===== src/rtl/ifetch_prefetch_pkg.sv =====
// Shared types and constants for the instruction-fetch front end.
package ifetch_prefetch_pkg;

  localparam int unsigned XLEN = 32;
  localparam logic [XLEN-1:0] NOP_INSTR = 32'h0000_0013;

  typedef struct packed {
    logic [XLEN-1:0] instr;
    logic [XLEN-1:0] pc;
  } fetch_entry_t;

  typedef logic [1:0] fetch_state_t;

  localparam fetch_state_t S_IDLE  = 2'd0;
  localparam fetch_state_t S_FETCH = 2'd1;
  localparam fetch_state_t S_STALL = 2'd2;

  // Force a byte address onto a word boundary.
  function automatic logic [XLEN-1:0] pc_align(input logic [XLEN-1:0] a);
    return a & ~XLEN'(3);
  endfunction

endpackage


===== src/rtl/ifetch_prefetch_if.sv =====
// Fetch unit bus bundle: instruction-memory port, redirect input and decode-side stream.
interface ifetch_prefetch_if;
  import ifetch_prefetch_pkg::*;

  logic            imem_req;
  logic [XLEN-1:0] imem_addr;
  logic            imem_gnt;
  logic            imem_rvalid;
  logic [XLEN-1:0] imem_rdata;
  logic            redirect_valid;
  logic [XLEN-1:0] redirect_pc;
  logic            instr_valid;
  logic            instr_ready;
  logic [XLEN-1:0] instr;
  logic [XLEN-1:0] instr_pc;

  modport master (
    output imem_req, imem_addr,
    input  imem_gnt, imem_rvalid, imem_rdata,
    input  redirect_valid, redirect_pc,
    output instr_valid, instr, instr_pc,
    input  instr_ready
  );

  modport slave (
    input  imem_req, imem_addr,
    output imem_gnt, imem_rvalid, imem_rdata,
    output redirect_valid, redirect_pc,
    input  instr_valid, instr, instr_pc,
    output instr_ready
  );

endinterface


===== src/rtl/ifetch_prefetch_sync_fifo.sv =====
// Synchronous FIFO with flush; head is read straight from registered storage.
module sync_fifo #(
  parameter int unsigned WIDTH = 32,
  parameter int unsigned DEPTH = 4
) (
  input  logic                       clk,
  input  logic                       rst_n,
  input  logic                       push,
  input  logic                       pop,
  input  logic                       flush,
  input  logic [WIDTH-1:0]           wdata,
  output logic [WIDTH-1:0]           rdata,
  output logic [$clog2(DEPTH+1)-1:0] count,
  output logic                       full,
  output logic                       empty
);

  localparam int unsigned PTR_W = (DEPTH > 1) ? $clog2(DEPTH) : 1;
  localparam int unsigned CNT_W = $clog2(DEPTH + 1);

  logic [WIDTH-1:0] mem_q [DEPTH];
  logic [WIDTH-1:0] mem_d [DEPTH];
  logic [PTR_W-1:0] wr_ptr_q, wr_ptr_d;
  logic [PTR_W-1:0] rd_ptr_q, rd_ptr_d;
  logic [CNT_W-1:0] count_q, count_d;
  logic             do_push, do_pop;

  function automatic logic [PTR_W-1:0] ptr_inc(input logic [PTR_W-1:0] p);
    return (p == PTR_W'(DEPTH - 1)) ? '0 : p + PTR_W'(1);
  endfunction

  // A push into a full FIFO is accepted only when a pop frees the slot that cycle.
  always_comb begin
    do_pop   = pop && (count_q != '0);
    do_push  = push && ((count_q != CNT_W'(DEPTH)) || do_pop);
    wr_ptr_d = wr_ptr_q;
    rd_ptr_d = rd_ptr_q;
    count_d  = count_q;
    mem_d    = mem_q;
    if (flush) begin
      wr_ptr_d = '0;
      rd_ptr_d = '0;
      count_d  = '0;
    end else begin
      if (do_push) begin
        mem_d[wr_ptr_q] = wdata;
        wr_ptr_d        = ptr_inc(wr_ptr_q);
      end
      if (do_pop) begin
        rd_ptr_d = ptr_inc(rd_ptr_q);
      end
      count_d = count_q + CNT_W'(do_push) - CNT_W'(do_pop);
    end
  end

  always_ff @(posedge clk or negedge rst_n) begin
    if (!rst_n) begin
      wr_ptr_q <= '0;
      rd_ptr_q <= '0;
      count_q  <= '0;
      for (int i = 0; i < int'(DEPTH); i++) begin
        mem_q[i] <= '0;
      end
    end else begin
      wr_ptr_q <= wr_ptr_d;
      rd_ptr_q <= rd_ptr_d;
      count_q  <= count_d;
      mem_q    <= mem_d;
    end
  end

  assign rdata = mem_q[rd_ptr_q];
  assign count = count_q;
  assign full  = (count_q == CNT_W'(DEPTH));
  assign empty = (count_q == '0);

endmodule


===== src/rtl/ifetch_prefetch.sv =====
// Instruction-fetch front end: sequential fetch with credit-limited requests,
// in-order response tracking, prefetch buffering and redirect squashing.
module ifetch_prefetch
  import ifetch_prefetch_pkg::*;
#(
  parameter logic [XLEN-1:0] RESET_PC        = 32'h0000_0000,
  parameter int unsigned     FIFO_DEPTH      = 4,
  parameter int unsigned     MAX_OUTSTANDING = 2
) (
  input  logic               clk,
  input  logic               reset,
  ifetch_prefetch_if.master  bus
);

  localparam int unsigned OUT_W  = $clog2(MAX_OUTSTANDING + 1);
  localparam int unsigned FCNT_W = $clog2(FIFO_DEPTH + 1);
  localparam int unsigned SUM_W  = FCNT_W + 1;
  localparam int unsigned ENT_W  = $bits(fetch_entry_t);

  fetch_state_t    state_q, state_d;
  logic            req_q, req_d;
  logic [XLEN-1:0] fetch_pc_q, fetch_pc_d;
  logic [OUT_W-1:0] outstanding_q, outstanding_d;
  logic [OUT_W-1:0] discard_q, discard_d;

  logic             grant, rsp, redirect, credit_d;
  logic             pf_push, pf_pop, pf_full, pf_empty;
  logic [FCNT_W-1:0] pf_count, pf_count_nxt;
  fetch_entry_t     pf_in, pf_head;
  logic [XLEN-1:0]  pcq_head;
  logic [OUT_W-1:0] pcq_count;
  logic             pcq_full, pcq_empty;

  // Datapath: handshakes, counters and the credit outlook for the next cycle.
  always_comb begin
    grant         = req_q && bus.imem_gnt;
    rsp           = bus.imem_rvalid && !pcq_empty;
    redirect      = bus.redirect_valid;
    pf_pop        = !pf_empty && bus.instr_ready;
    pf_push       = rsp && (discard_q == '0) && !redirect;
    pf_in.instr   = bus.imem_rdata;
    pf_in.pc      = pcq_head;
    outstanding_d = outstanding_q + OUT_W'(grant) - OUT_W'(rsp);

    discard_d = discard_q;
    if (redirect) begin
      discard_d = outstanding_d;
    end else if (rsp && (discard_q != '0)) begin
      discard_d = discard_q - OUT_W'(1);
    end

    fetch_pc_d = fetch_pc_q;
    if (redirect) begin
      fetch_pc_d = pc_align(bus.redirect_pc);
    end else if (grant) begin
      fetch_pc_d = fetch_pc_q + XLEN'(4);
    end

    pf_count_nxt = redirect ? '0 : pf_count + FCNT_W'(pf_push) - FCNT_W'(pf_pop);
    credit_d     = (outstanding_d < OUT_W'(MAX_OUTSTANDING)) &&
                   ((SUM_W'(outstanding_d) + SUM_W'(pf_count_nxt)) < SUM_W'(FIFO_DEPTH));
  end

  // Request is registered, so it is derived from next-cycle state and credit.
  always_comb begin
    state_d = state_q;
    req_d   = 1'b0;
    case (state_q)
      S_IDLE:  state_d = S_FETCH;
      S_FETCH: if (!credit_d) state_d = S_STALL;
      S_STALL: if (credit_d) state_d = S_FETCH;
      default: state_d = S_IDLE;
    endcase
    if (redirect) begin
      state_d = S_FETCH;
    end
    req_d = (state_d == S_FETCH) && credit_d;
  end

  always_ff @(posedge clk or negedge reset) begin
    if (!reset) begin
      state_q       <= S_IDLE;
      req_q         <= 1'b0;
      fetch_pc_q    <= RESET_PC;
      outstanding_q <= '0;
      discard_q     <= '0;
    end else begin
      state_q       <= state_d;
      req_q         <= req_d;
      fetch_pc_q    <= fetch_pc_d;
      outstanding_q <= outstanding_d;
      discard_q     <= discard_d;
    end
  end

  // Addresses of granted requests, consumed in order as responses return.
  sync_fifo #(
    .WIDTH (XLEN),
    .DEPTH (MAX_OUTSTANDING)
  ) u_pc_queue (
    .clk   (clk),
    .rst_n (reset),
    .push  (grant),
    .pop   (rsp),
    .flush (1'b0),
    .wdata (fetch_pc_q),
    .rdata (pcq_head),
    .count (pcq_count),
    .full  (pcq_full),
    .empty (pcq_empty)
  );

  sync_fifo #(
    .WIDTH (ENT_W),
    .DEPTH (FIFO_DEPTH)
  ) u_prefetch (
    .clk   (clk),
    .rst_n (reset),
    .push  (pf_push),
    .pop   (pf_pop),
    .flush (redirect),
    .wdata (pf_in),
    .rdata (pf_head),
    .count (pf_count),
    .full  (pf_full),
    .empty (pf_empty)
  );

  assign bus.imem_req    = req_q;
  assign bus.imem_addr   = fetch_pc_q;
  assign bus.instr_valid = !pf_empty;
  assign bus.instr       = pf_head.instr;
  assign bus.instr_pc    = pf_head.pc;

  a_rvalid_has_request: assert property (@(posedge clk) disable iff (!reset)
    bus.imem_rvalid |-> (outstanding_q != '0));
  a_pcq_no_overflow: assert property (@(posedge clk) disable iff (!reset)
    grant |-> !pcq_full);
  a_pcq_tracks_outstanding: assert property (@(posedge clk) disable iff (!reset)
    pcq_count == outstanding_q);
  a_prefetch_no_overflow: assert property (@(posedge clk) disable iff (!reset)
    pf_push |-> (!pf_full || pf_pop));

endmodule


===== src/flat_wrapper.sv =====
// flat-port wrapper written by rule: the top's interface ports become plain ports
module ifetch_prefetch_flat import ifetch_prefetch_pkg::*;
#(
  parameter logic [XLEN-1:0] RESET_PC        = 32'h0000_0000,
  parameter int unsigned     FIFO_DEPTH      = 4,
  parameter int unsigned     MAX_OUTSTANDING = 2
)
  (clk, reset, bus_imem_req, bus_imem_addr, bus_imem_gnt, bus_imem_rvalid, bus_imem_rdata, bus_redirect_valid, bus_redirect_pc, bus_instr_valid, bus_instr, bus_instr_pc, bus_instr_ready);
  ifetch_prefetch_if bus_i ();
  input  logic clk;
  input  logic reset;
  output wire logic [$bits(bus_i.imem_req)-1:0] bus_imem_req;
  output wire logic [$bits(bus_i.imem_addr)-1:0] bus_imem_addr;
  input wire logic [$bits(bus_i.imem_gnt)-1:0] bus_imem_gnt;
  input wire logic [$bits(bus_i.imem_rvalid)-1:0] bus_imem_rvalid;
  input wire logic [$bits(bus_i.imem_rdata)-1:0] bus_imem_rdata;
  input wire logic [$bits(bus_i.redirect_valid)-1:0] bus_redirect_valid;
  input wire logic [$bits(bus_i.redirect_pc)-1:0] bus_redirect_pc;
  output wire logic [$bits(bus_i.instr_valid)-1:0] bus_instr_valid;
  output wire logic [$bits(bus_i.instr)-1:0] bus_instr;
  output wire logic [$bits(bus_i.instr_pc)-1:0] bus_instr_pc;
  input wire logic [$bits(bus_i.instr_ready)-1:0] bus_instr_ready;
  assign bus_imem_req = bus_i.imem_req;
  assign bus_imem_addr = bus_i.imem_addr;
  assign bus_i.imem_gnt = bus_imem_gnt;
  assign bus_i.imem_rvalid = bus_imem_rvalid;
  assign bus_i.imem_rdata = bus_imem_rdata;
  assign bus_i.redirect_valid = bus_redirect_valid;
  assign bus_i.redirect_pc = bus_redirect_pc;
  assign bus_instr_valid = bus_i.instr_valid;
  assign bus_instr = bus_i.instr;
  assign bus_instr_pc = bus_i.instr_pc;
  assign bus_i.instr_ready = bus_instr_ready;
  ifetch_prefetch #(.RESET_PC(RESET_PC), .FIFO_DEPTH(FIFO_DEPTH), .MAX_OUTSTANDING(MAX_OUTSTANDING)) u_core (.clk(clk), .reset(reset), .bus(bus_i));
endmodule

===== config.mk =====
export PLATFORM = asap7
export DESIGN_NAME = ifetch_prefetch_flat
export DESIGN_NICKNAME = d
export VERILOG_FILES = /design/src/rtl/ifetch_prefetch_pkg.sv /design/src/rtl/ifetch_prefetch_if.sv /design/src/rtl/ifetch_prefetch_sync_fifo.sv /design/src/rtl/ifetch_prefetch.sv /design/src/flat_wrapper.sv
export SDC_FILE = /design/constraint.sdc
export NUM_CORES = 1
export LEC_CHECK = 0
export ABC_AREA = 1
export BUFFER_PORTS_ARGS = -buffer_cell BUFx2_ASAP7_75t_R
export CAP_MARGIN = 20
export CORE_UTILIZATION = 45
export CORNER = BC
export CTS_CLUSTER_SIZE = 12
export DETAILED_ROUTE_END_ITERATION = 7
export HOLD_SLACK_MARGIN = 8.0
export PLACE_DENSITY_LB_ADDON = 0.15
export SETUP_SLACK_MARGIN = 20.0
export SLEW_MARGIN = 25
export SYNTH_ARGS = -nofsm -noshare
export SYNTH_HDL_FRONTEND = slang
export SYNTH_SLANG_ARGS = --single-unit
export TNS_END_PERCENT = 20

===== constraint.sdc =====
# times in ps, capacitances in fF
create_clock -name clk -period 360 [get_ports clk]
set_clock_uncertainty 10 [all_clocks]
set_input_delay 36 -clock clk [delete_from_list [all_inputs] [get_ports clk]]
set_output_delay 36 -clock clk [all_outputs]
set_load 10 [all_outputs]

# Word level (Yosys, flattened, before mapping)
# Index checks and enable logic that the tools add are counted.
[word_totals]
ff_bits = 370
output_inout_bits = 98
elab_cells = 113
[classes]
n_addsub = 15
n_mux = 30
bitwise = 5
eq_ne = 7
magnitude_cmp = 8
reduce_logical = 31
[op_table]
columns = ["cell", "n"]
rows = [
  ["256-bit bitwise mux", 1],
  ["32-bit two-way mux", 6],
  ["64-bit two-way mux", 3],
  ["64-bit binary-select mux with 2-bit select", 1],
  ["64-bit demux with 2-bit select", 1],
  ["64-bit bitwise mux", 1],
  ["32-bit by 3-bit adder with 32-bit output, second input constant", 1],
  ["32-bit demux with 1-bit select", 1],
  ["2-bit two-way mux", 11],
  ["1-bit logical AND", 14],
  ["2-bit nonzero test", 6],
  ["3-bit by 1-bit adder with 3-bit output", 2],
  ["2-bit equality test, second input constant", 3],
  ["3-bit >= comparator, second input constant", 2],
  ["2-bit zero test", 3],
  ["3-bit two-way mux", 2],
  ["2-bit NOT with 3-bit output", 2],
  ["2-bit one-hot mux with 3 select lines", 1],
  ["3-bit by 1-bit subtractor with 3-bit output", 2],
  ["2-bit by 1-bit adder with 2-bit output", 2],
  ["2-bit by 1-bit adder with 2-bit output, second input constant", 2],
  ["2-bit by 3-bit adder with 4-bit output", 1],
  ["2-bit by 1-bit equality test with 1-bit output, second input constant", 2],
  ["2-bit >= comparator, second input constant", 2],
  ["other kinds (17)", 24],
]

# Depth between registers and ports, before layout
# Gate-level depths: netlist of run 1.
[logic_depth]
word_depth = 16
depth_mapped = 13
mapped_depth_nobuf = 12

# Modules after synthesis
# Synthesis of run 1 repeated with hierarchy kept, for this count alone.
[hier_totals]
hier_cells = 2430
area_unflattened_um2 = 323.851
[by_module_without_submodules]
columns = ["module", "seq_area_each_um2", "cells_per_inst", "area_per_inst_um2", "n_inst"]
rows = [
  ["sync_fifo at u_core.u_prefetch", 99.698, 1781, 231.355, 1],
  ["sync_fifo at u_core.u_pc_queue", 25.777, 342, 50.607, 1],
  ["ifetch_prefetch", 14.026, 307, 41.888, 1],
]

# Worst setup path before layout of run 1
# Ideal clock, no wire load.
[synth_path]
path_type = "register to register"
startpoint = "reg u_core.fetch_pc_q[6] (netlist: u_core.bus.imem_addr[6])"
endpoint = "reg u_core.fetch_pc_q[29] (netlist: u_core.bus.imem_addr[29])"
arrival_time_ps = 212.5
stages_incl_launch_ff = 9
path_buffers = 0
setup_slack_ps = 122.0
synth_period_minus_slack_ps = 238.0
setup_time_ps = 15.5
cell_sequence = "DFFASRHQNx1 -> INVx2 -> NAND3x1 -> NOR3x1 -> NAND3x1 -> NOR2x2 -> NAND2x1 -> XOR2x2 -> OAI21x1"
[synth_via]
elab_chain_cells = 3
[synth_lines]
columns = ["item", "line", "rtl"]
rows = [
  ["from (decl)", "ifetch_prefetch.sv:22", "logic [XLEN-1:0] fetch_pc_q, fetch_pc_d;"],
  ["from (signal assigned)", "ifetch_prefetch.sv:90", "fetch_pc_q <= fetch_pc_d;"],
  ["32-bit by 3-bit adder with 32-bit output", "ifetch_prefetch.sv:56", "fetch_pc_d = fetch_pc_q + XLEN'(4);"],
  ["32-bit two-way mux", "ifetch_prefetch.sv:55", "end else if (grant) begin"],
  ["32-bit two-way mux", "ifetch_prefetch.sv:53", "if (redirect) begin"],
]
# No other way between the ends. The select of a mux whose other input is x is not followed.
# A chain may end at the register's enable or synchronous reset.

# Final worst setup path of run 1
[layout_path]
startpoint = "reg u_core.u_prefetch.rd_ptr_q[0]"
endpoint = "out bus_instr[24]"
[layout_via]
elab_chain_cells = 4
[layout_lines]
columns = ["item", "line", "rtl"]
rows = [
  ["from (decl)", "ifetch_prefetch_sync_fifo.sv:24", "logic [PTR_W-1:0] rd_ptr_q, rd_ptr_d;"],
  ["from (signal assigned)", "ifetch_prefetch_sync_fifo.sv:66", "rd_ptr_q <= rd_ptr_d;"],
  ["2-bit NOT with 3-bit output (implied by the code)", "ifetch_prefetch_sync_fifo.sv:72", "assign rdata = mem_q[rd_ptr_q];"],
  ["64-bit binary-select mux with 2-bit select", "ifetch_prefetch_sync_fifo.sv:72", ""],
  ["64-bit two-way mux (implied by the code) (2 in a row)", "ifetch_prefetch_sync_fifo.sv:72", ""],
  ["to (decl)", "flat_wrapper.sv:20", "output wire logic [$bits(bus_i.instr)-1:0] bus_instr;"],
]
# No other way between the ends. The select of a mux whose other input is x is not followed.

==> flow_metrics.py, run 1 <==
metrics = {
    "global_routing": {
        "grt_use_total": 0.09639,
        "grt_max_degree": 125,
        "grt_pass1_vias": 17458,
        "grt_pass1_wl_mm": 8.968,
        "grt_remaining_overflow": 0,
    },
    "timing": {
        "fin_hold_ws_ps": 11.94,
        "fin_crit_sh": 0.9174,
        "max_freq_mhz": 3028,
        "rsz0062_at_grt": "no",
        "fin_setup_tns_ps": 0,
        "period_minus_slack_ps": 330.2,
        "final_max_slew_viol_count": 0,
        "relSlewSlack": 0.5382,
        "finalSetupViolations": 0,
        "finalHoldViolations": 0,
        "worst_pin_slew_ps": 147.8,
    },
    "route": {
        "vias": 18345,
        "drt_pass1_iterations": 4,
        "drc": 0,
        "wire_per_inst_um": 2.110,
        "drtIter0Drc": 358,
        "viasPerCell": 6.928,
        "ant_nets": 0,
        "wirelength_mm": 5.586,
    },
    "power_and_ir_drop": {
        "power.density_nw_per_um2": 22890,
        "max-vdd-ir-drop_mv": 5.775,
        "p_leak_nw": 169.1,
    },
    "run_status": {
        "status": "complete, no violations",
    },
    "cells_and_area": {
        "drive_gt1_frac": 0.3375,
        "areaGrowthSynthToFinish_pct": 19.34,
        "nFillCells": 3096,
        "antennaDiodeCount": 0,
        "fin_cells": 2648,
        "nets": 2538,
    },
    "worst_setup_path": {
        "r2r_end": "u_core.u_prefetch.mem_q[115]$_DFFE_PN0P_",
        "path_cells": "BUFx8, AO21x1, AO21x1, NAND2x1, BUFx2",
        "worst_path_largest_cell_delay_ps": 48,
        "cp_max_fo": 124,
        "crit_slowest_cell": "DFFASRHQNx1",
        "end_kind": "output port",
        "path_depth": 5,
        "critical_path_required_ps": 314,
        "critPathLaunch": "u_core.u_prefetch.rd_ptr_q[0]$_DFFE_PN0P_",
        "cp-start-kind": "register",
        "critPathKind": "register to output port",
        "path_delay_family": "buffers and inverters",
        "cp_common_cell": "AO21x1",
        "r2r_start": "u_core.u_pc_queue.count[0]$_DFF_PN0_",
        "ff2ff_setup_slack_ps": 65,
        "cp.arrival_ps": 284,
        "r2r_cells": 7,
        "crit_path_end": "bus_instr[24]",
        "path_buf_inv": 2,
    },
    "clock_tree": {
        "root_buffer": "BUFx8",
        "cts_sinks": 356,
        "cts_buffer_depth": 3,
        "cts_tree": "built",
        "cts_buffers": 35,
        "path_clk_slew_ps": 9,
        "cts_max_level": 2,
        "clkLatencyLatePin_ps": 68,
    },
    "synth": {
        "synth_compound_area_frac": 0.2438,
        "ys_warn_count": 1,
        "ys_ff_latch": 356,
        "syn_area_um2": 269.1,
        "synth_cell_types": 41,
        "yosysSeqAreaShare": 0.5015,
        "synth_comb_area_leader": "compound AO/OA/AOI/OAI gates",
        "synthSimpleGateAreaFrac": 0.1688,
        "syn_inst": 1748,
        "synth_xor_area_frac": 0.01550,
        "avgSynthCellArea_um2": 0.1539,
        "synth_fa_ha_area_frac": 0.0007586,
    },
    "floorplan": {
        "start_util": 0.4537,
        "coreArea_um2": 593.1,
        "rows": 90,
        "die_y_um": 26.45,
        "dieArea_um2": 699.7,
        "ioPinCount": 168,
        "die_x_um": 26.45,
    },
    "placed_design": {
        "io_buffers": 161,
        "gp_congestion": 0.5446,
        "hpwl_mm": 3.374,
        "place_inst": 2359,
    },
    "hold_path": {
        "hold_path_class": "input port to register",
    },
    "run": {
        "cap_violations": 0,
    },
}
==> synth_stat cells <==
master,instances,area share
DFFASRHQNx1,356,0.50
AO21x1,354,0.12
NOR2x1,340,0.11
AO21x2,230,0.087
NAND2x1,78,0.025
BUFx2,71,0.019
INVx1,50,0.0081
AND2x2,45,0.015
AOI21x1,39,0.017
BUFx6f,33,0.018
XOR2x2,25,0.015
BUFx12f,21,0.020
AO22x1,14,0.0068
AND3x1,13,0.0042
OAI21x1,13,0.0056
OA21x2,10,0.0038
AOI22x1,7,0.0038
INVx2,5,0.0011
NAND2x2,5,0.0027
AO221x1,4,0.0022
NAND3x1,4,0.0024
BUFx4f,3,0.0013
NOR2x2,3,0.0016
OR4x1,3,0.0011
AND3x4,2,0.0015
AO32x1,2,0.00087
INVx4,2,0.00065
OA211x2,2,0.00087
OR3x1,2,0.00065
AND2x4,1,0.00054
AND3x2,1,0.00038
AND4x1,1,0.00038
AOI211x1,1,0.00065
FAx1,1,0.00076
INVx6,1,0.00043
NAND3x2,1,0.0011
NOR3x1,1,0.00060
NOR3x2,1,0.0011
TIEHIx1,1,0.00016
TIELOx1,1,0.00016
XNOR2x2,1,0.00060
==> where the power goes <==
part / internal [mW] / total [mW] / switching, mW
clock: 0.868 / 1.44 / 0.570
sequential: 2.01 / 2.33 / 0.316
combinational: 1.50 / 3.58 / 2.09
==> layout by cell type (no fill, tap or decap), types with 2 or more instances in the layout <==
| cell type | netlist | final |
|---|---|---|
| BUFx2 | 71 | 409 |
| DFFASRHQNx1 | 356 | 356 |
| TIEHIx1 | 1 | 356 |
| AO21x1 | 354 | 354 |
| NOR2x1 | 340 | 338 |
| AO21x2 | 230 | 230 |
| NAND2x1 | 78 | 78 |
| INVx1 | 50 | 48 |
| AND2x2 | 45 | 45 |
| AOI21x1 | 39 | 39 |
| BUFx16f | 0 | 33 |
| XOR2x2 | 25 | 25 |
| BUFx3 | 0 | 22 |
| BUFx6f | 33 | 17 |
| AO22x1 | 14 | 14 |
| OAI21x1 | 13 | 13 |
| OA21x2 | 10 | 10 |
| AND3x1 | 13 | 9 |
| AOI22x1 | 7 | 7 |
| BUFx8 | 0 | 7 |
| INVx2 | 5 | 6 |
| AND3x4 | 2 | 6 |
| NAND2x2 | 5 | 5 |
| NOR2x2 | 3 | 5 |
| NAND3x1 | 4 | 4 |
| AO221x1 | 4 | 4 |
| TIELOx1 | 1 | 4 |
| OR4x1 | 3 | 3 |
| INVx4 | 2 | 2 |
| OR3x1 | 2 | 2 |
| INVx3 | 0 | 2 |
| OA211x2 | 2 | 2 |
| AO32x1 | 2 | 2 |
==> cells by family (layout without fill, tap and decap cells) <==
logic type | after synthesis | after routing
other | 2 | 360
flip-flops | 356 | 356
buffers and inverters | 186 | 548
AND/OR/NAND/NOR | 501 | 501
AO/OA/AOI/OAI | 676 | 676
XOR/XNOR | 26 | 26
adder cells (fa/ha/maj) | 1 | 1
==> sequential cells by signal (all words and copies together), names as in the netlist <==
| signal | cells |
|---|---|
| u_core.bus.imem_addr | 30 |
| u_core.bus.imem_req | 1 |
| u_core.discard_q | 2 |
| u_core.outstanding_q | 2 |
| u_core.state_q | 2 |
| u_core.u_pc_queue.count | 2 |
| u_core.u_pc_queue.mem_q | 60 |
| u_core.u_pc_queue.rd_ptr_q | 1 |
| u_core.u_pc_queue.wr_ptr_q | 1 |
| u_core.u_prefetch.count | 3 |
| u_core.u_prefetch.mem_q | 248 |
| u_core.u_prefetch.rd_ptr_q | 2 |
| u_core.u_prefetch.wr_ptr_q | 2 |
==> metrics by stage <==
stage | worst slack (ps) | utilization | area (um2) | power, mW
CTS | 31.60 | 0.5404 | 320.5 | 7.386
detailed placement | 85.52 | 0.4909 | 291.1 | 5.855
floorplan | 122.0 | - | 284.7 | 5.320
global placement | 85.40 | 0.4909 | 291.1 | 5.833
finish | 29.75 | 0.5414 | 321.1 | 7.349
global route | 22.29 | 0.5414 | 321.1 | 7.587
==> repair_timing <==
action                                  in CTS  in global routing
setup buffers                                0                  0
hold buffers                               249                  0
endpoints found under the hold margin      243                  0
gates resized for setup                      0                  1
endpoints found under the setup margin       0                 20
==> worst register-to-register path, delay by kind of cell, from the launching register on <==
| family | cells | stage delay (ps) |
|---|---|---|
| and+or+nand+nor | 2 | 78 |
| buffers and inverters | 3 | 77 |
| AOI/OAI and AO/OA | 2 | 63 |
| DFF | 1 | 51 |
==> how the worst min path moves through the flow <==
| stage | start | end | slack (ps) | cells past startpoint |
|---|---|---|---|---|
| final | bus_instr_ready | u_core.u_prefetch.count[0]$_DFF_PN0_ | 12 | 4 |
| after global routing | bus_instr_ready | u_core.u_prefetch.count[0]$_DFF_PN0_ | 8 | 4 |
| after CTS | bus_instr_ready | u_core.u_prefetch.count[0]$_DFF_PN0_ | 8 | 4 |
| after detailed placement | u_core.discard_q[1]$_DFFE_PN0P_ | u_core.discard_q[1]$_DFFE_PN0P_ | 35 | 1 |
| after global placement | u_core.discard_q[1]$_DFFE_PN0P_ | u_core.discard_q[1]$_DFFE_PN0P_ | 34 | 1 |
| after floorplan | reset | u_core.bus.imem_addr[10]$_DFFE_PN0P_ | 9 | 0 |
==> final cells by class <==
| type | instances | area, um2 | share of cell area |
|---|---|---|---|
| tie | 360 | 15.75 | 0.04904 |
| tap | 180 | 5.249 | 0.01635 |
| clock inverter | 1 | 0.07290 | 0.0002270 |
| sequential | 356 | 135.0 | 0.4202 |
| inverter | 58 | 2.814 | 0.008763 |
| clock buffer | 37 | 11.14 | 0.03469 |
| timing repair buffer | 452 | 35.15 | 0.1095 |
| multi-input combinational | 1204 | 116.0 | 0.3612 |
==> routing by layer <==
layer	track usage	vias up	routed length (um)
M2	0.2356	10472	2264
M7	0	-	0
M5	0.01658	0	123
M1	-	6874	-
M6	0	0	0
M3	0.1970	868	2735
M4	0.02280	131	463
No activity file was read; power rests on OpenSTA's default activity.
==> run 2: changes to the inputs <==
==> constraint.sdc (replaced) <==
# times in ps, capacitances in fF
create_clock -name clk -period 360 [get_ports clk]
set_clock_uncertainty 10 [all_clocks]
set_input_delay 0 -clock clk [delete_from_list [all_inputs] [get_ports clk]]
set_output_delay 0 -clock clk [all_outputs]
set_load 10 [all_outputs]
==> run 2 against run 1 <==
  * Wire length up 4.7%
  * Combinational power up 3%
  * Sequential power about the same
  * Count of clock-buffer cells in the layout unchanged
  * Critical path depth up 2
  * Final area up 5.1%
  * Global-route usage up 0.46 points
  * Power up 1.3%
  * Critical endpoint is now u_core.u_prefetch.mem_q[122]$_DFFE_PN0P_
  * Sequential cell count unchanged
  * Die area unchanged
  * Sequential share of layout area down 2.0 points
  * Via count up 5.7%
==> flow_metrics.py, run 2 (synthesis gave the netlist of run 1 again) <==
metrics = {
    "worst_setup_path": {
        "path_cells": "AO21x1, INVx4, AND3x4, AND3x4, BUFx6f, AO21x2, BUFx2",
        "r2r_cells": 7,
        "ff2ff_setup_slack_ps": 58,
        "r2r_start": "u_core.u_pc_queue.count[0]$_DFF_PN0_",
        "critical_path_required_ps": 400,
        "cp_common_cell": "AND3x4",
        "critPathKind": "register to register",
        "end_kind": "register",
        "cp-start-kind": "register",
        "r2r_end": "u_core.u_prefetch.mem_q[122]$_DFFE_PN0P_",
        "path_buf_inv": 3,
        "crit_slowest_cell": "DFFASRHQNx1",
        "cp_max_fo": 41,
        "path_delay_family": "simple AND/OR/NAND/NOR gates",
        "cp.arrival_ps": 342,
        "worst_path_largest_cell_delay_ps": 51,
    },
    "route": {
        "drtIter0Drc": 499,
        "ant_nets": 0,
        "vias": 19399,
        "wire_per_inst_um": 2.036,
        "wirelength_mm": 5.850,
        "drt_pass1_iterations": 4,
        "viasPerCell": 6.752,
        "drc": 0,
    },
    "clock_tree": {
        "clkLatencyLatePin_ps": 70,
        "path_clk_slew_ps": 10,
        "cts_buffers": 35,
        "cts_buffer_depth": 3,
        "cts_tree": "built",
        "cts_setup_buffers": 0,
        "root_buffer": "BUFx8",
        "cts_sinks": 356,
        "cts-resized-gates": 0,
        "cts_max_level": 2,
    },
    "floorplan": {
        "ioPinCount": 168,
        "die_x_um": 26.45,
        "die_y_um": 26.45,
        "coreArea_um2": 593.1,
        "rows": 90,
        "dieArea_um2": 699.7,
        "start_util": 0.4537,
    },
    "cells_and_area": {
        "nFillCells": 2972,
        "final_cell_mix": "BUFx2, DFFASRHQNx1, TIEHIx1, AO21x1, NOR2x1",
        "areaGrowthSynthToFinish_pct": 25.41,
        "drive_gt1_frac": 0.3929,
        "final_common_cell": "BUFx2",
        "antennaDiodeCount": 0,
        "regMostFlops": "u_core.u_prefetch.mem_q",
        "largest_register_ffs": 248,
        "nets": 2763,
        "fin_area_um2": 337.4,
    },
    "hold_path": {
        "worstHoldStart": "bus_imem_rdata[23]",
        "hold_path_class": "input port to register",
        "hold_depth": 8,
        "holdPathEnd": "u_core.u_prefetch.mem_q[55]$_DFFE_PN0P_",
    },
    "timing": {
        "relSlewSlack": 0.2781,
        "final_max_slew_viol_count": 0,
        "period_minus_slack_ps": 301.6,
        "rsz0062_at_grt": "no",
        "worst_pin_slew_ps": 231.0,
        "fin_setup_tns_ps": 0,
        "max_freq_mhz": 3316,
        "fin_crit_sh": 0.8377,
        "finalSetupViolations": 0,
        "finalHoldViolations": 0,
    },
    "placed_design": {
        "place_area_um2": 291.4,
        "io_buffers": 161,
        "hpwl_mm": 3.366,
        "gp_congestion": 0.5474,
    },
    "power_and_ir_drop": {
        "power.density_nw_per_um2": 22070,
        "max-vdd-ir-drop_mv": 6.267,
        "p_leak_nw": 179.0,
    },
    "run": {
        "cap_violations": 0,
    },
    "global_routing": {
        "grt_pass1_vias": 18438,
        "grt_use_total": 0.1010,
        "grt_remaining_overflow": 0,
        "grt_pass1_wl_mm": 9.406,
        "grt_max_degree": 125,
    },
    "run_status": {
        "status": "complete, no violations",
    },
}
## run 2: changes by cell type in the layout (fill, tap and decap cells not counted), sizes merged
cell	delta
BUF	+225
## run 2: worst max path at each step
stage | start | end | slack [ps] | cells past startpoint
after global placement | u_core.u_pc_queue.count[0]$_DFF_PN0_ | u_core.u_prefetch.mem_q[134]$_DFFE_PN0P_ | 87 | 6
after floorplan | u_core.bus.imem_addr[6]$_DFFE_PN0P_ | u_core.bus.imem_addr[29]$_DFFE_PN0P_ | 122 | 8
after global routing | u_core.u_prefetch.rd_ptr_q[0]$_DFFE_PN0P_ | bus_instr_pc[13] | 44 | 6
after CTS | u_core.u_prefetch.rd_ptr_q[0]$_DFFE_PN0P_ | bus_instr_pc[13] | 55 | 6
final | u_core.u_pc_queue.count[0]$_DFF_PN0_ | u_core.u_prefetch.mem_q[122]$_DFFE_PN0P_ | 58 | 7
after detailed placement | u_core.u_pc_queue.count[0]$_DFF_PN0_ | u_core.u_prefetch.mem_q[119]$_DFFE_PN0P_ | 86 | 6
## run 2: area by class of cell
type / instances / area, um2 / share of cell area
tie cells: 360 / 15.75 / 0.04666
flip-flops and latches: 356 / 135.0 / 0.3999
multi-input cells: 1204 / 116.0 / 0.3438
clock inverters: 1 / 0.07290 / 0.0002160
inverters: 58 / 2.814 / 0.008339
well taps: 180 / 5.249 / 0.01555
clock buffers: 37 / 11.14 / 0.03301
repair buffers: 677 / 51.47 / 0.1525
## run 2: report_power, final
group,internal (mW),leakage [nW],switching (mW)
sequential,2.01,43.7,0.317
combinational,1.56,124,2.11
clock,0.869,11.2,0.572
total,4.44,179,3.00
## run 2: worst register-to-register path, stage by stage (launching register included)
cell and delay (ps):
DFFASRHQNx1 51, AO21x1 40, INVx4 16, AND3x4 28, AND3x4 53, BUFx6f 43, AO21x2 27, BUFx2 13
## run 2: per-layer routing
| metal | vias up | global-route usage | routed length (um) |
|---|---|---|---|
| M7 | - | 0.0004779 | 3 |
| M6 | 2 | 0 | 0 |
| M5 | 2 | 0.01715 | 128 |
| M4 | 146 | 0.02379 | 525 |
| M3 | 1028 | 0.2067 | 2888 |
| M2 | 10897 | 0.2464 | 2304 |
| M1 | 7324 | - | - |
## run 2: stage by stage
step / total power [mW] / setup WS (ps) / util / hold WS (ps) / instances
2_1_floorplan: 5.320 / 122.0 / - / -26.90 / 2106
4_1_cts: 7.473 / 55.11 / 0.5689 / 8.084 / 2873
3_3_place_gp: 5.839 / 86.85 / 0.4913 / -3.469 / 2357
6_report: 7.448 / 58.42 / 0.5689 / 13.12 / 2873
3_5_place_dp: 5.859 / 86.07 / 0.4913 / -3.486 / 2357
5_1_grt: 7.681 / 43.76 / 0.5689 / 10.48 / 2873
## run 2: repair_timing
action,4_1_cts,5_1_grt
hold buffers,478,0
endpoints found under the hold margin,557,0
setup endpoints to repair,0,0
==> run 3: changes to the inputs <==
==> constraint.sdc (replaced) <==
# times in ps, capacitances in fF
create_clock -name clk -period 270 [get_ports clk]
set_clock_uncertainty 10 [all_clocks]
set_input_delay 0 -clock clk [delete_from_list [all_inputs] [get_ports clk]]
set_output_delay 0 -clock clk [all_outputs]
set_load 10 [all_outputs]
==> run 3 against run 2 <==
  * Combinational power grew 44%
  * Sequential share of layout area decreased by 0.65 points
  * Count of clock-buffer cells in the layout is the same
  * First-iteration DRC count shrank 24%
  * Highest routed layer unchanged
  * Largest cell class unchanged
  * Sequential power grew 33%
  * Power increased by 38%
  * Wire length increased by 5.1%
  * Die area unchanged
==> flow_metrics.py, run 3 (synthesis gave the netlist of run 1 again) <==
metrics = {
    "route": {
        "vias": 19600,
        "wirelength_mm": 6.149,
        "wire_per_inst_um": 2.148,
        "wirelength_m2_mm": 2.400,
        "drt_pass1_iterations": 4,
        "drc": 0,
        "ant_nets": 0,
        "wl_m3_mm": 3.080,
        "viasPerCell": 6.848,
        "top_layer": "M7",
        "drtIter0Drc": 378,
        "routed-wl-m4_um": 537,
    },
    "global_routing": {
        "grt_pass1_wl_mm": 9.535,
        "grt_use_total": 0.1033,
        "grt_pass1_vias": 18617,
        "grt_remaining_overflow": 0,
        "grt_max_degree": 73,
    },
    "power_and_ir_drop": {
        "power.density_nw_per_um2": 30050,
        "total_power_mw": 10.31,
        "p_leak_nw": 187.4,
        "max-vdd-ir-drop_mv": 9.823,
    },
    "worst_setup_path": {
        "cp.arrival_ps": 293,
        "cp_max_fo": 28,
        "end_kind": "register",
        "critPathKind": "register to register",
        "critical_path_required_ps": 309,
        "cp-start-kind": "register",
    },
    "clock_tree": {
        "path_clk_slew_ps": 9,
        "clkLatencyLatePin_ps": 68,
        "root_buffer": "BUFx8",
        "cts_buffer_depth": 3,
        "cts_sinks": 356,
        "cts_max_level": 2,
        "cts_tree": "built",
        "cts_buffers": 35,
    },
    "run_status": {
        "status": "complete, no violations",
    },
    "timing": {
        "finalHoldViolations": 0,
        "final_max_slew_viol_count": 0,
        "relSlewSlack": 0.2865,
        "period_minus_slack_ps": 253.2,
        "fin_setup_tns_ps": 0,
        "fin_crit_sh": 0.9377,
        "rsz0062_at_grt": "yes",
        "max_freq_mhz": 3950,
        "worst_pin_slew_ps": 228.3,
        "finalSetupViolations": 0,
    },
    "cells_and_area": {
        "antennaDiodeCount": 0,
        "multi_input_area_um2": 116.3,
        "areaGrowthSynthToFinish_pct": 27.48,
        "final_common_cell": "BUFx2",
        "nets": 2752,
        "nFillCells": 3013,
        "final_cell_mix": "BUFx2, DFFASRHQNx1, TIEHIx1, AO21x1, NOR2x1",
        "largest_register_ffs": 248,
        "drive_gt1_frac": 0.3915,
        "regMostFlops": "u_core.u_prefetch.mem_q",
        "seq_area_um2": 135.0,
        "final_core_util": 0.5783,
    },
    "floorplan": {
        "die_y_um": 26.45,
        "coreArea_um2": 593.1,
        "die_x_um": 26.45,
        "rows": 90,
        "dieArea_um2": 699.7,
        "ioPinCount": 168,
        "start_util": 0.4537,
    },
    "placed_design": {
        "io_buffers": 161,
        "gp_congestion": 0.5470,
        "hpwl_mm": 3.514,
    },
    "run": {
        "cap_violations": 0,
    },
    "hold_path": {
        "hold_path_class": "input port to register",
    },
}
run 3: worst paths after layout:
check / from / to / slack (ps) / cells after the start
min in group asynchronous: reset / u_core.u_prefetch.mem_q[245]$_DFFE_PN0P_ / 15 / 5
max: u_core.u_prefetch.count[0]$_DFF_PN0_ / u_core.u_prefetch.mem_q[186]$_DFFE_PN0P_ / 17 / 7
min reg2reg: u_core.discard_q[1]$_DFFE_PN0P_ / u_core.discard_q[1]$_DFFE_PN0P_ / 35 / 1
max reg2reg: u_core.u_prefetch.count[0]$_DFF_PN0_ / u_core.u_prefetch.mem_q[186]$_DFFE_PN0P_ / 17 / 7
max in group asynchronous: reset / u_core.state_q[1]$_DFF_PN0_ / 106 / 6
min: bus_imem_rdata[23] / u_core.u_prefetch.mem_q[55]$_DFFE_PN0P_ / 13 / 8
run 3: cell type report:
| type | count | area share |
|---|---|---|
| Clock buffer | 37 | 0.03247 |
| Clock inverter | 1 | 0.0002125 |
| Inverter | 58 | 0.008458 |
| Multi-Input combinational cell | 1204 | 0.3390 |
| Sequential cell | 356 | 0.3934 |
| Tap cell | 180 | 0.01530 |
| Tie cell | 360 | 0.04590 |
| Timing Repair Buffer | 664 | 0.1647 |
| Timing Repair inverter | 2 | 0.0005101 |
run 3: layer usage:
metal	vias up	GRT usage
M7	-	0
M6	2	0
M5	2	0.01921
M4	145	0.02214
M3	989	0.2175
M2	11162	0.2459
M1	7300	-
run 3: what timing repair did:
action / CTS / global route
hold buffers: 415 / 0
pin swaps: 1 / 19
setup buffers: 8 / 9
hold endpoints to repair: 572 / 0
gates resized for setup: 99 / 47
setup endpoints to repair: 65 / 193
gates cloned: 3 / 12
run 3: worst max-delay path: stages, from the launching register on:
cell and delay (ps):
DFFASRHQNx1 51, INVx1 15, OR4x1 30, AND3x4 23, AND3x4 33, BUFx6f 30
NOR2x1 9, AO21x2 13
run 3: metrics by stage:
stage	hold slack (ps)	instances	area, um2	setup slack [ps]
finish	13.16	2862	343.0	16.83
global route	8.799	2862	343.0	10.99
CTS	8.154	2841	338.9	17.48
detailed placement	1.933	2377	293.8	23.05
global placement	1.408	2377	293.8	26.54
floorplan	-26.90	2106	284.7	32.02
run 3: power by group:
part | switching [mW] | internal, mW | total [mW]
logic | 2.92 | 2.37 | 5.29
clock network | 0.758 | 1.16 | 1.92
registers | 0.422 | 2.68 | 3.10
total | 4.10 | 6.21 | 10.3
